[src/rtl/acc_seq_pkg.sv]
// Shared encodings for the accumulator sequencer: opcodes, FSM states, default widths.
// Optional build macro consumed by the top: ACC_SEQ_CTRL_TIMEOUT_EN.
package acc_seq_pkg;

    localparam int unsigned ADDR_W_DEF  = 5;
    localparam int unsigned DATA_W_DEF  = 8;
    localparam int unsigned TIMEOUT_DEF = 15;

    localparam logic [2:0] OP_NOP = 3'b000;
    localparam logic [2:0] OP_LDA = 3'b001;
    localparam logic [2:0] OP_ADD = 3'b010;
    localparam logic [2:0] OP_SUB = 3'b011;
    localparam logic [2:0] OP_AND = 3'b100;
    localparam logic [2:0] OP_STA = 3'b101;
    localparam logic [2:0] OP_JZ  = 3'b110;
    localparam logic [2:0] OP_HLT = 3'b111;

    typedef enum logic [2:0] {
        ST_IDLE   = 3'd0,
        ST_FETCH  = 3'd1,
        ST_DECODE = 3'd2,
        ST_READ   = 3'd3,
        ST_WB     = 3'd4,
        ST_STORE  = 3'd5,
        ST_HALT   = 3'd6
    } state_e;

endpackage

[src/rtl/acc_seq_ctrl_if.sv]
// Memory request/ack bus between the sequencer (master) and the shared 32-byte memory (slave).
interface acc_seq_ctrl_if
    import acc_seq_pkg::*;
#(
    parameter int unsigned ADDR_W = ADDR_W_DEF,
    parameter int unsigned DATA_W = DATA_W_DEF
);
    logic [ADDR_W-1:0] mem_addr;
    logic              mem_rd;
    logic              mem_wr;
    logic              mem_ack;
    logic [DATA_W-1:0] mem_rdata;

    modport master (output mem_addr, mem_rd, mem_wr, input mem_ack, mem_rdata);
    modport slave  (input mem_addr, mem_rd, mem_wr, output mem_ack, mem_rdata);
endinterface

[src/rtl/acc_seq_wdog.sv]
// Wait-cycle watchdog: counts cycles a request goes unanswered and flags the LIMIT-th one.
module acc_seq_wdog #(
    parameter int unsigned LIMIT = 15
) (
    input  logic clock,
    input  logic reset,
    input  logic clear,
    input  logic enable,
    output logic expire
);
    localparam int unsigned CNT_W = $clog2(LIMIT + 1);

    logic [CNT_W-1:0] cnt_q, cnt_d;

    // Fires combinationally on the LIMIT-th unacked cycle so the FSM can halt on that edge.
    assign expire = enable && (cnt_q == CNT_W'(LIMIT - 1));

    always_comb begin
        cnt_d = cnt_q;
        if (clear)
            cnt_d = '0;
        else if (enable && !expire)
            cnt_d = cnt_q + 1'b1;
    end

    always_ff @(posedge clock) begin
        if (!reset)
            cnt_q <= '0;
        else
            cnt_q <= cnt_d;
    end
endmodule

[src/rtl/acc_seq_ctrl.sv]
// Multicycle Moore sequencer for the 8-bit accumulator datapath.
// Define ACC_SEQ_CTRL_TIMEOUT_EN to build the mem_ack watchdog and the sticky err flag.
module acc_seq_ctrl
    import acc_seq_pkg::*;
#(
    parameter int unsigned ADDR_W      = ADDR_W_DEF,
    parameter int unsigned DATA_W      = DATA_W_DEF,
    parameter int unsigned TIMEOUT_CYC = TIMEOUT_DEF
) (
    input  logic               clock,
    input  logic               reset,
    acc_seq_ctrl_if.master     mem,
    output logic [2:0]         alu_op,
    output logic               acc_update,
    input  logic               acc_zero,
    output logic [ADDR_W-1:0]  pc,
    output logic [DATA_W-1:0]  ir,
    output logic               halted,
    output logic               err
);
    state_e            state_q, state_d;
    logic [ADDR_W-1:0] pc_q, pc_d;
    logic [DATA_W-1:0] ir_q, ir_d;
    logic [2:0]        opc;
    logic              waiting, ack, tmo;

    assign opc     = ir_q[DATA_W-1 -: 3];
    assign waiting = (state_q == ST_FETCH) || (state_q == ST_READ) || (state_q == ST_STORE);
    assign ack     = mem.mem_ack && waiting;

    // Strobes are pure state decodes; the datapath captures mem_rdata itself on the READ ack.
    assign mem.mem_rd  = (state_q == ST_FETCH) || (state_q == ST_READ);
    assign mem.mem_wr  = (state_q == ST_STORE);
    assign mem.mem_addr = (state_q == ST_FETCH) ? pc_q :
                          (state_q == ST_READ || state_q == ST_STORE) ? ir_q[ADDR_W-1:0] :
                          '0;
    assign alu_op      = (state_q == ST_WB) ? opc : 3'b000;
    assign acc_update  = (state_q == ST_WB);
    assign halted      = (state_q == ST_HALT);
    assign pc          = pc_q;
    assign ir          = ir_q;

`ifdef ACC_SEQ_CTRL_TIMEOUT_EN
    logic err_q, err_d;

    acc_seq_wdog #(.LIMIT(TIMEOUT_CYC)) u_wdog (
        .clock  (clock),
        .reset  (reset),
        .clear  (!waiting || ack),
        .enable (waiting && !ack),
        .expire (tmo)
    );

    assign err_d = err_q | tmo;
    assign err   = err_q;

    always_ff @(posedge clock) begin
        if (!reset)
            err_q <= 1'b0;
        else
            err_q <= err_d;
    end
`else
    assign tmo = 1'b0;
    assign err = 1'b0;
`endif

    always_comb begin
        state_d = state_q;
        pc_d    = pc_q;
        ir_d    = ir_q;
        case (state_q)
            ST_IDLE:  state_d = ST_FETCH;
            ST_FETCH: if (ack) begin
                ir_d    = mem.mem_rdata;
                pc_d    = pc_q + 1'b1;
                state_d = ST_DECODE;
            end
            ST_DECODE: case (opc)
                OP_NOP: state_d = ST_FETCH;
                OP_HLT: state_d = ST_HALT;
                OP_STA: state_d = ST_STORE;
                OP_JZ: begin
                    if (acc_zero)
                        pc_d = ir_q[ADDR_W-1:0];
                    state_d = ST_FETCH;
                end
                default: state_d = ST_READ;
            endcase
            ST_READ:  if (ack) state_d = ST_WB;
            ST_WB:    state_d = ST_FETCH;
            ST_STORE: if (ack) state_d = ST_FETCH;
            ST_HALT:  state_d = ST_HALT;
            default:  state_d = ST_IDLE;
        endcase
        if (tmo)
            state_d = ST_HALT;
    end

    always_ff @(posedge clock) begin
        if (!reset) begin
            state_q <= ST_IDLE;
            pc_q    <= '0;
            ir_q    <= '0;
        end else begin
            state_q <= state_d;
            pc_q    <= pc_d;
            ir_q    <= ir_d;
        end
    end
endmodule

[src/flat_wrapper.sv]
// flat-port wrapper written by rule: the top's interface ports become plain ports
module acc_seq_ctrl_flat import acc_seq_pkg::*;
#(
    parameter int unsigned ADDR_W      = ADDR_W_DEF,
    parameter int unsigned DATA_W      = DATA_W_DEF,
    parameter int unsigned TIMEOUT_CYC = TIMEOUT_DEF
)
  (clock, reset, alu_op, acc_update, acc_zero, pc, ir, halted, err, mem_mem_addr, mem_mem_rd, mem_mem_wr, mem_mem_ack, mem_mem_rdata);
  acc_seq_ctrl_if #(.ADDR_W(ADDR_W), .DATA_W(DATA_W)) mem_i ();
  input  logic clock;
  input  logic reset;
  output logic [2:0] alu_op;
  output logic acc_update;
  input  logic acc_zero;
  output logic [ADDR_W-1:0] pc;
  output logic [DATA_W-1:0] ir;
  output logic halted;
  output logic err;
  output wire logic [$bits(mem_i.mem_addr)-1:0] mem_mem_addr;
  output wire logic [$bits(mem_i.mem_rd)-1:0] mem_mem_rd;
  output wire logic [$bits(mem_i.mem_wr)-1:0] mem_mem_wr;
  input wire logic [$bits(mem_i.mem_ack)-1:0] mem_mem_ack;
  input wire logic [$bits(mem_i.mem_rdata)-1:0] mem_mem_rdata;
  assign mem_mem_addr = mem_i.mem_addr;
  assign mem_mem_rd = mem_i.mem_rd;
  assign mem_mem_wr = mem_i.mem_wr;
  assign mem_i.mem_ack = mem_mem_ack;
  assign mem_i.mem_rdata = mem_mem_rdata;
  acc_seq_ctrl #(.ADDR_W(ADDR_W), .DATA_W(DATA_W), .TIMEOUT_CYC(TIMEOUT_CYC)) u_core (.clock(clock), .reset(reset), .mem(mem_i), .alu_op(alu_op), .acc_update(acc_update), .acc_zero(acc_zero), .pc(pc), .ir(ir), .halted(halted), .err(err));
endmodule
[config.mk]
export PLATFORM = ihp-sg13g2
export DESIGN_NAME = acc_seq_ctrl_flat
export DESIGN_NICKNAME = d
export VERILOG_FILES = /design/src/rtl/acc_seq_pkg.sv /design/src/rtl/acc_seq_ctrl_if.sv /design/src/rtl/acc_seq_wdog.sv /design/src/rtl/acc_seq_ctrl.sv /design/src/flat_wrapper.sv
export SDC_FILE = /design/constraint.sdc
export NUM_CORES = 1
export LEC_CHECK = 0
export BUFFER_PORTS_ARGS = -buffer_cell sg13g2_buf_2
export CAP_MARGIN = 5
export CORE_UTILIZATION = 40
export CTS_CLUSTER_SIZE = 4
export DETAILED_ROUTE_END_ITERATION = 10
export SKIP_LAST_GASP = 1
export SLEW_MARGIN = 10
export SYNTH_ARGS = -nofsm -noshare
export SYNTH_HDL_FRONTEND = slang
export SYNTH_HIERARCHICAL = 1
export SYNTH_SLANG_ARGS = --single-unit
[constraint.sdc]
create_clock -name clock -period 1.3 [get_ports clock]
set_input_delay 0.13 -clock clock [delete_from_list [all_inputs] [get_ports clock]]
set_output_delay 0.13 -clock clock [all_outputs]
set_load 0.05 [all_outputs]
[Yosys cells after proc, flatten, opt, wreduce, memory -nomap -nowiden]
Cells that the tools add are included.
Cells by class
  add/sub/neg operators: 1
  reduce and logical (&&, ||, !) cells: 12
  multiplexer cells: 12
  eq/ne operators: 14
Operator list (count)
  $mux W5: 5
  $eq A3 B3 Y1 const B: 6
  $pmux W3 S6: 1
  $mux W3: 4
  $pmux W5 S2: 1
  $pmux W3 S3: 1
  $ne A2 B1 Y1 const B: 4
  $eq A3 B2 Y1 const B: 2
  $logic_not A3 Y1: 2
  $add A5 B1 Y5 const B: 1
  $reduce_and A4 Y1: 1
  $reduce_or A2 Y1: 2
  $eq A3 B1 Y1 const B: 1
  $logic_or A1 B1 Y1: 3
  $reduce_and A3 Y1: 1
  $ne A2 B2 Y1 const B: 1
  $reduce_and A2 Y1: 1
  $reduce_bool A2 Y1: 1
  $logic_and A1 B1 Y1: 1
Storage, ports and cells
  logic and storage cells: 42
  output and inout bits: 26
  register bits: 16
  input port bits: 12

[Depth between registers and ports, before layout]
Gate-level depths: netlist (run 1).
  depth after elaboration: 6
  mapped depth: 7
  mapped depth without buffers: 5

[Worst setup path before layout (run 1)]
Ideal clock, no wire load.
  kind: reg-to-output
  start: reg u_core.state_q[2]
  end: out alu_op[0]
  path buffers: 1
  arrival time: 1040 ps
  data required time: 1170 ps
  cell stages (with the launch flop): 5
  path slack: 130 ps
  cells stage by stage: dfrbpq_1 > buf_8 > nand2b_1 > nor2_1 > and2_1
On the way
  longest elaborated chain between the ends: 2
RTL lines
  start: declaration: line acc_seq_ctrl.sv:21  | state_e state_q, state_d;
  start signal: assignment: line acc_seq_ctrl.sv:106  | state_q <= state_d;
  $eq A3 B3 Y1
  net acc_update: line flat_wrapper.sv:13  | output logic acc_update;
  $mux W3: line acc_seq_ctrl.sv:37  | assign alu_op = (state_q == ST_WB) ? opc : 3'b000;
  end: declaration: line flat_wrapper.sv:12  | output logic [2:0] alu_op;
The timed path passes the listed nets, and every way through them passes these cells.

[Worst setup path in the final report (run 1)]
  start: reg u_core.state_q[1]
  end: out alu_op[0]
On the way
  longest elaborated chain between the ends: 2
RTL lines (line)
  $eq A3 B3 Y1: acc_seq_ctrl.sv:37
  $mux W3: acc_seq_ctrl.sv:37
No other way between the ends.

==> results of run 1 <==
## stage by stage
stage / cells / hold WS (ps)
CTS: 191 / 102
global placement: 186 / 298
global route: 193 / 80.4
floorplan: 147 / 215
finish: 193 / 111
detailed placement: 186 / 305
## power by group
part	internal, W	total [W]	switching, W
registers	0.000687	0.000704	0.0000175
clock network	0.0000760	0.000183	0.000107
logic	0.0000553	0.000148	0.0000927
## state kept, by name, summed over array words and instances, names as in the netlist
name            flops
u_core/state_q      3
u_core/ir           8
u_core/pc           5
## placed cells by master, fill, tap and decap left out, types with 4 or more instances in the layout
cell,netlist,layout
nand2b_1,7,7
mux2_1,5,5
nor2_1,14,13
o21ai_1,6,6
a22oi_1,7,7
buf_2,0,39
tiehi,1,16
buf_1,4,10
nand2_1,21,21
and2_1,4,4
dfrbpq_1,16,14
a21oi_1,12,12
nand3b_1,4,4
## what timing repair did
action / 4_1_cts / 5_1_grt
hold endpoints to repair: 0 / 0
setup endpoints to repair: 0 / 8
resized for setup: 0 / 5
setup buffers: 0 / 2
## area by class of cell
type	count	area [um2]	share of cell area, %
inverters	3	16.3	0.665
flip-flops and latches	16	787	32.1
multi-input cells	105	1050	42.7
clock buffers	5	45.4	1.85
tie cells	17	123	5.03
repair buffers	47	434	17.7
## worst max-delay path, delay by kind of cell, from the launching register on
family / cells / cell delay [ps]
DFF: 1 / 220
and+or+nand+nor: 3 / 360
buffers and inverters: 2 / 270
## cells in the mapped netlist, types with 2 or more instances
master / n
buf_1: 4
nor2b_1: 3
a22oi_1: 7
nor3_1: 2
nor2_1: 14
nand2_1: 21
inv_1: 3
and3_1: 2
xor2_1: 3
nand3b_1: 4
and2_1: 4
nand4_1: 2
dfrbpq_1: 16
mux2_1: 5
nand2b_1: 7
buf_8: 2
o21ai_1: 6
a21oi_1: 12
## worst paths after layout
check | startpoint | end | cells after the start
setup / recovery | u_core/state_q[1] | alu_op[0] | 5
hold / removal | reset | u_core/ir[4] | 3
setup reg to reg | u_core/state_q[0] | u_core/pc[0] | 5
hold reg to reg | u_core/ir[2] | u_core/ir[2] | 2
## logic make-up after synthesis
family                    Yosys count  synth area share (%)
other                               2                 0.750
xor gates and xnor gates            4                  3.00
and+or+nand+nor                    68                  31.8
muxes                               5                  4.69
buffers and inverters               9                  4.78
DFF                                16                  40.5
AOI/OAI and AO/OA                  28                  14.5
## metal layers
layer,up-vias,global-route usage (%),wire (um)
Metal5,-,0,0
Metal1,564,-,-
Metal2,469,15.3,2460
Metal3,15,8.02,1590
Metal4,0,0,84
==> metrics.cfg, run 1 <==
[detailed_routing]
routed_wl_mm=4.13
drt_pre_antenna_iters=4
first_iter_violations=85
routed-via-count=1048
wl_per_cell_um=21.4
antenna_left=0
vias_per_cell=5.43
drc=0

[timing]
drv_fanout=0
finalHoldViolCount=0
fin_setup_tns_ps=0
worst_slack_ps=147
fin_crit_sh_pct=88.7
min_period_ps=1150
fin_worst_skew_ps=4.87
maxSlewViolCount=0
relSlewSlack_pct=92.0
rsz0062_at_grt=no
max_freq_ghz=0.867
worst_slew_pin_slew_ps=202
setup_viol=0

[synth]
ys.flop_type=dfrbpq_1
netlist_instances=132
synth_area_um2=1940
synth_top_area_share_pct=40.5
synth_top_area_cell=dfrbpq_1
ys_seq_elements=16
synth.distinct_cells=33
ys_warn_count=4
synth.avg_cell_area_um2=14.7
ys_top_cells_by_area=dfrbpq_1, nand2_1, a21oi_1
seq_area_frac_synth_pct=40.5

[floorplan]
fp.dieW_um=105
dieArea_um2=10900
initial_core_util_pct=41.2
num_io_pins=38
tapCellCount=0
core-area_um2=4700
die_h_um=105
rows=18

[status]
status=finished, final reports clean

[critical_path]
crit_required_ps=1170
worstSetupPathType=register to primary output
arrival_ps=1020
cp-start-kind=register
endpoint_kind=primary output
crit_chain=buf_1 -> nand2b_1 -> nor2_2 -> and2_1 -> buf_2
cp_max_fo=6
slowest_delay_ps=220
crit_slowest_cell=dfrbpq_2
r2r_setup_slack_ps=220

[placement]
hpwl_mm=3.24
io_buffers=36
place_ws_ps=241
gp_congestion=0.475
postPlaceCellArea_um2=2380

[cells_and_area]
syn_to_final_growth_pct=26.8
antennaDiodeCount=0
drive_above_1_share_pct=28.0
post-route-util_pct=52.2
n_fill_cell=299
fin_area_um2=2450
final_nets=207

[global_route]
grtUsageTotal_pct=5.59
first_global_vias=1044
grt_pass1_wl_mm=6.54
overflow=0
grt_antenna_before_repair=0
grt_max_degree=9

[cts]
clock_latency_ps=190
htreeDepth=2
numClockSinks=16
cts_tree=built
root_buffer=buf_2
cts_buffer_depth=2
path_clk_slew_ps=50
cts_buffers=5
cts_hold_buf=0

[power]
leakage_nw=147
ir_drop_mv=6.24
power_density_nw_per_um2=422
p_total_w=0.00104

[min_path]
min_path_type=input pin to register

[job]
drv_cap=0

Note: power is estimated with default switching activity, not from simulation.
==> run 2, diff against run 1 <==
--- a/config.mk
+++ b/config.mk
@@ -5,11 +5,13 @@
 export SDC_FILE = /design/constraint.sdc
 export NUM_CORES = 1
 export LEC_CHECK = 0
+export ABC_AREA = 1
 export BUFFER_PORTS_ARGS = -buffer_cell sg13g2_buf_2
 export CAP_MARGIN = 5
 export CORE_UTILIZATION = 40
 export CTS_CLUSTER_SIZE = 4
 export DETAILED_ROUTE_END_ITERATION = 10
+export PLACE_DENSITY = 0.65
 export SKIP_LAST_GASP = 1
 export SLEW_MARGIN = 10
 export SYNTH_ARGS = -nofsm -noshare
==> metrics.cfg, run 2 <==
[status]
status=finished, final reports clean  ; unchanged

[synth]
synth_most_common_cell=nand2_1  ; unchanged
ys_top_cells_by_area=dfrbpq_1, nand2_1, o21ai_1  ; was dfrbpq_1, nand2_1, a21oi_1
synth_area_um2=1830  ; was 1940 um2
synth_top_area_share_pct=42.7  ; was 40.5%
seq_area_frac_synth_pct=42.7  ; was 40.5%
synth.avg_cell_area_um2=12.6  ; was 14.7 um2
ys_seq_elements=16  ; unchanged
ys.flop_type=dfrbpq_1  ; unchanged
ys_warn_count=4  ; unchanged
synth.distinct_cells=22  ; was 33
synth_top_area_cell=dfrbpq_1  ; unchanged
synth_common_cells=nand2_1, inv_1, o21ai_1, a21oi_1, dfrbpq_1  ; was nand2_1, dfrbpq_1, nor2_1, a21oi_1
netlist_instances=146  ; was 132

[critical_path]
ff2ff_path_depth=7  ; was 5
cp_top_family=flip-flops  ; was simple AND/OR/NAND/NOR gates
path_depth=7  ; was 5
arrival_ps=1050  ; was 1020 ps
r2r_setup_slack_ps=320  ; was 220 ps
endpoint_kind=primary output  ; unchanged
cp-start-kind=register  ; unchanged
timing.rr.start=u_core/state_q[1]  ; was u_core/state_q[0]
r2r-end=u_core/ir[7]  ; was u_core/pc[0]
slowest_delay_ps=240  ; was 220 ps
crit_slowest_cell=dfrbpq_2  ; unchanged
crit_start=u_core/state_q[1]  ; unchanged
worstSetupEndpoint=mem_mem_addr[3]  ; was alu_op[0]
worstSetupPathType=register to primary output  ; unchanged
cp_max_fo=7  ; was 6
crit_chain=inv_4 -> nand2_2 -> nor2_1 -> a21o_2 -> nand2_1 -> o21ai_1 -> buf_2  ; was buf_1 -> nand2b_1 -> nor2_2 -> and2_1 -> buf_2
crit_required_ps=1170  ; about the same
critPathBufInv=2  ; unchanged

[cells_and_area]
final_nets=216  ; was 207
largest_register_ffs=8  ; unchanged
drive_above_1_share_pct=27.2  ; was 28.0%
mostFrequentLayoutCells=buf_2, nand2_1, inv_1, o21ai_1, a21oi_1  ; was buf_2, nand2_1, tiehi
multi_input_area_um2=885  ; was 1050 um2
syn_to_final_growth_pct=26.9  ; was 26.8%
post-route-util_pct=53.9  ; was 52.2%
final_cells=202  ; was 193
final_common_cell=buf_2  ; unchanged
n_fill_cell=261  ; was 299
antennaDiodeCount=0  ; unchanged
regArea_um2=789  ; was 787 um2

[floorplan]
die_h_um=103  ; was 105 um
num_io_pins=38  ; unchanged
fp.dieW_um=103  ; was 105 um
rows=17  ; was 18
tapCellCount=0  ; unchanged
core-area_um2=4320  ; was 4700 um2
dieArea_um2=10600  ; was 10900 um2
initial_core_util_pct=42.5  ; was 41.2%

[global_route]
grt_util_metal4_pct=0.0928  ; was 0%
grt_use_metal3_pct=8.19  ; was 8.02%
grt_antenna_before_repair=0  ; unchanged
grt_pass1_wl_mm=6.14  ; was 6.54 mm
grt_busiest_layer=Metal2  ; unchanged
grtUsageTotal_pct=5.39  ; was 5.59%
use_metal2_pct=14.1  ; was 15.3%
grt_max_degree=9  ; unchanged
first_global_vias=1024  ; was 1044
overflow=0  ; unchanged

[timing]
fin_crit_sh_pct=91.0  ; was 88.7%
fin_worst_skew_ps=11.5  ; was 4.87 ps
drv_fanout=0  ; unchanged
worst_slack_ps=117  ; was 147 ps
fin_setup_tns_ps=0  ; unchanged
min_period_ps=1180  ; was 1150 ps
whs_ps=122  ; was 111 ps
relSlewSlack_pct=91.7  ; was 92.0%
finalHoldViolCount=0  ; unchanged
setup_viol=0  ; unchanged
max_freq_ghz=0.845  ; was 0.867 GHz
maxSlewViolCount=0  ; unchanged
worst_slew_pin_slew_ps=208  ; was 202 ps

[cts]
cts_buffer_depth=2  ; unchanged
path_clk_slew_ps=60  ; was 50 ps
htreeDepth=2  ; unchanged
root_buffer=buf_2  ; unchanged
cts_hold_buf=0  ; unchanged
numClockSinks=16  ; unchanged
cts_buffers=5  ; unchanged
clock_latency_ps=190  ; about the same
cts_tree=built  ; unchanged

[detailed_routing]
first_iter_violations=89  ; was 85
routed-via-count=1059  ; was 1048
drc=0  ; unchanged
routed_wl_mm=4.00  ; was 4.13 mm
wl_per_cell_um=19.8  ; was 21.4 um
drt_pre_antenna_iters=4  ; unchanged
antenna_left=0  ; unchanged
vias_per_cell=5.24  ; was 5.43

[placement]
io_buffers=36  ; unchanged
place_ws_ps=259  ; was 241 ps
gp_congestion=0.504  ; was 0.475
placed_cells=197  ; was 186
hpwl_mm=3.23  ; was 3.24 mm

[power]
leakage_nw=133  ; was 147 nW
ir_drop_mv=8.20  ; was 6.24 mV
power_density_nw_per_um2=491  ; was 422 nW/um2

[job]
drv_cap=0  ; unchanged

[min_path]
min_path_type=input pin to register  ; unchanged

-- run 2: area by class of cell --
cell class	instances	area share [%]
flip-flops and latches	16	33.9
repair buffers	40	15.5
inverters	21	5.30
clock buffers	5	1.95
tie cells	17	5.30
multi-input cells	103	38.0
-- run 2: what timing repair did --
action / in CTS / in global routing
setup buffers: 0 / 0
resized for setup: 0 / 6
setup endpoints to repair: 0 / 5
endpoints found under the hold margin: 0 / 0
-- run 2: metrics by stage --
step / area (um2) / power (W)
final: 2330 / 0.00114
after CTS: 2310 / 0.00115
after global routing: 2330 / 0.00119
after global placement: 2270 / 0.000960
after detailed placement: 2270 / 0.000965
after floorplan: 1950 / 0.000898
-- run 2: worst min-delay path: cells and delay by family --
kind,cells,cell delay [ps]
buffers and inverters,1,80
AO/OA/AOI/OAI,1,40
AND/OR/NAND/NOR,1,30
-- run 2: kinds of logic (layout without fill, tap and decap cells) --
logic type | Yosys count | in the layout | share of synthesized area (%)
other | 2 | 17 | 0.791
flip-flops | 16 | 16 | 42.7
XOR/XNOR | 1 | 1 | 0.791
AND/OR/NAND/NOR | 65 | 65 | 28.3
AO/OA/AOI/OAI | 37 | 37 | 18.7
buffers and inverters | 25 | 66 | 8.70
-- run 2: metal layers --
layer	wire [um]	part of all wire [%]
Metal3	1710	43
Metal2	2070	52
Metal4	196	4.9
Metal5	16	0.40
-- run 2: where the power goes --
part,switching [W],internal (W)
clock network,0.000108,0.0000761
registers,0.0000284,0.000710
logic,0.000155,0.0000645
total,0.000292,0.000851
-- run 2: worst min-delay path by stage --
stage,from,to,slack [ps],cells after the start
after floorplan,reset,u_core/pc[0],270,2
after global placement,u_core/pc[4],u_core/pc[4],300,2
after detailed placement,u_core/pc[4],u_core/pc[4],300,2
after CTS,reset,u_core/pc[3],110,3
after global routing,reset,u_core/pc[1],110,3
final,reset,u_core/pc[3],120,3
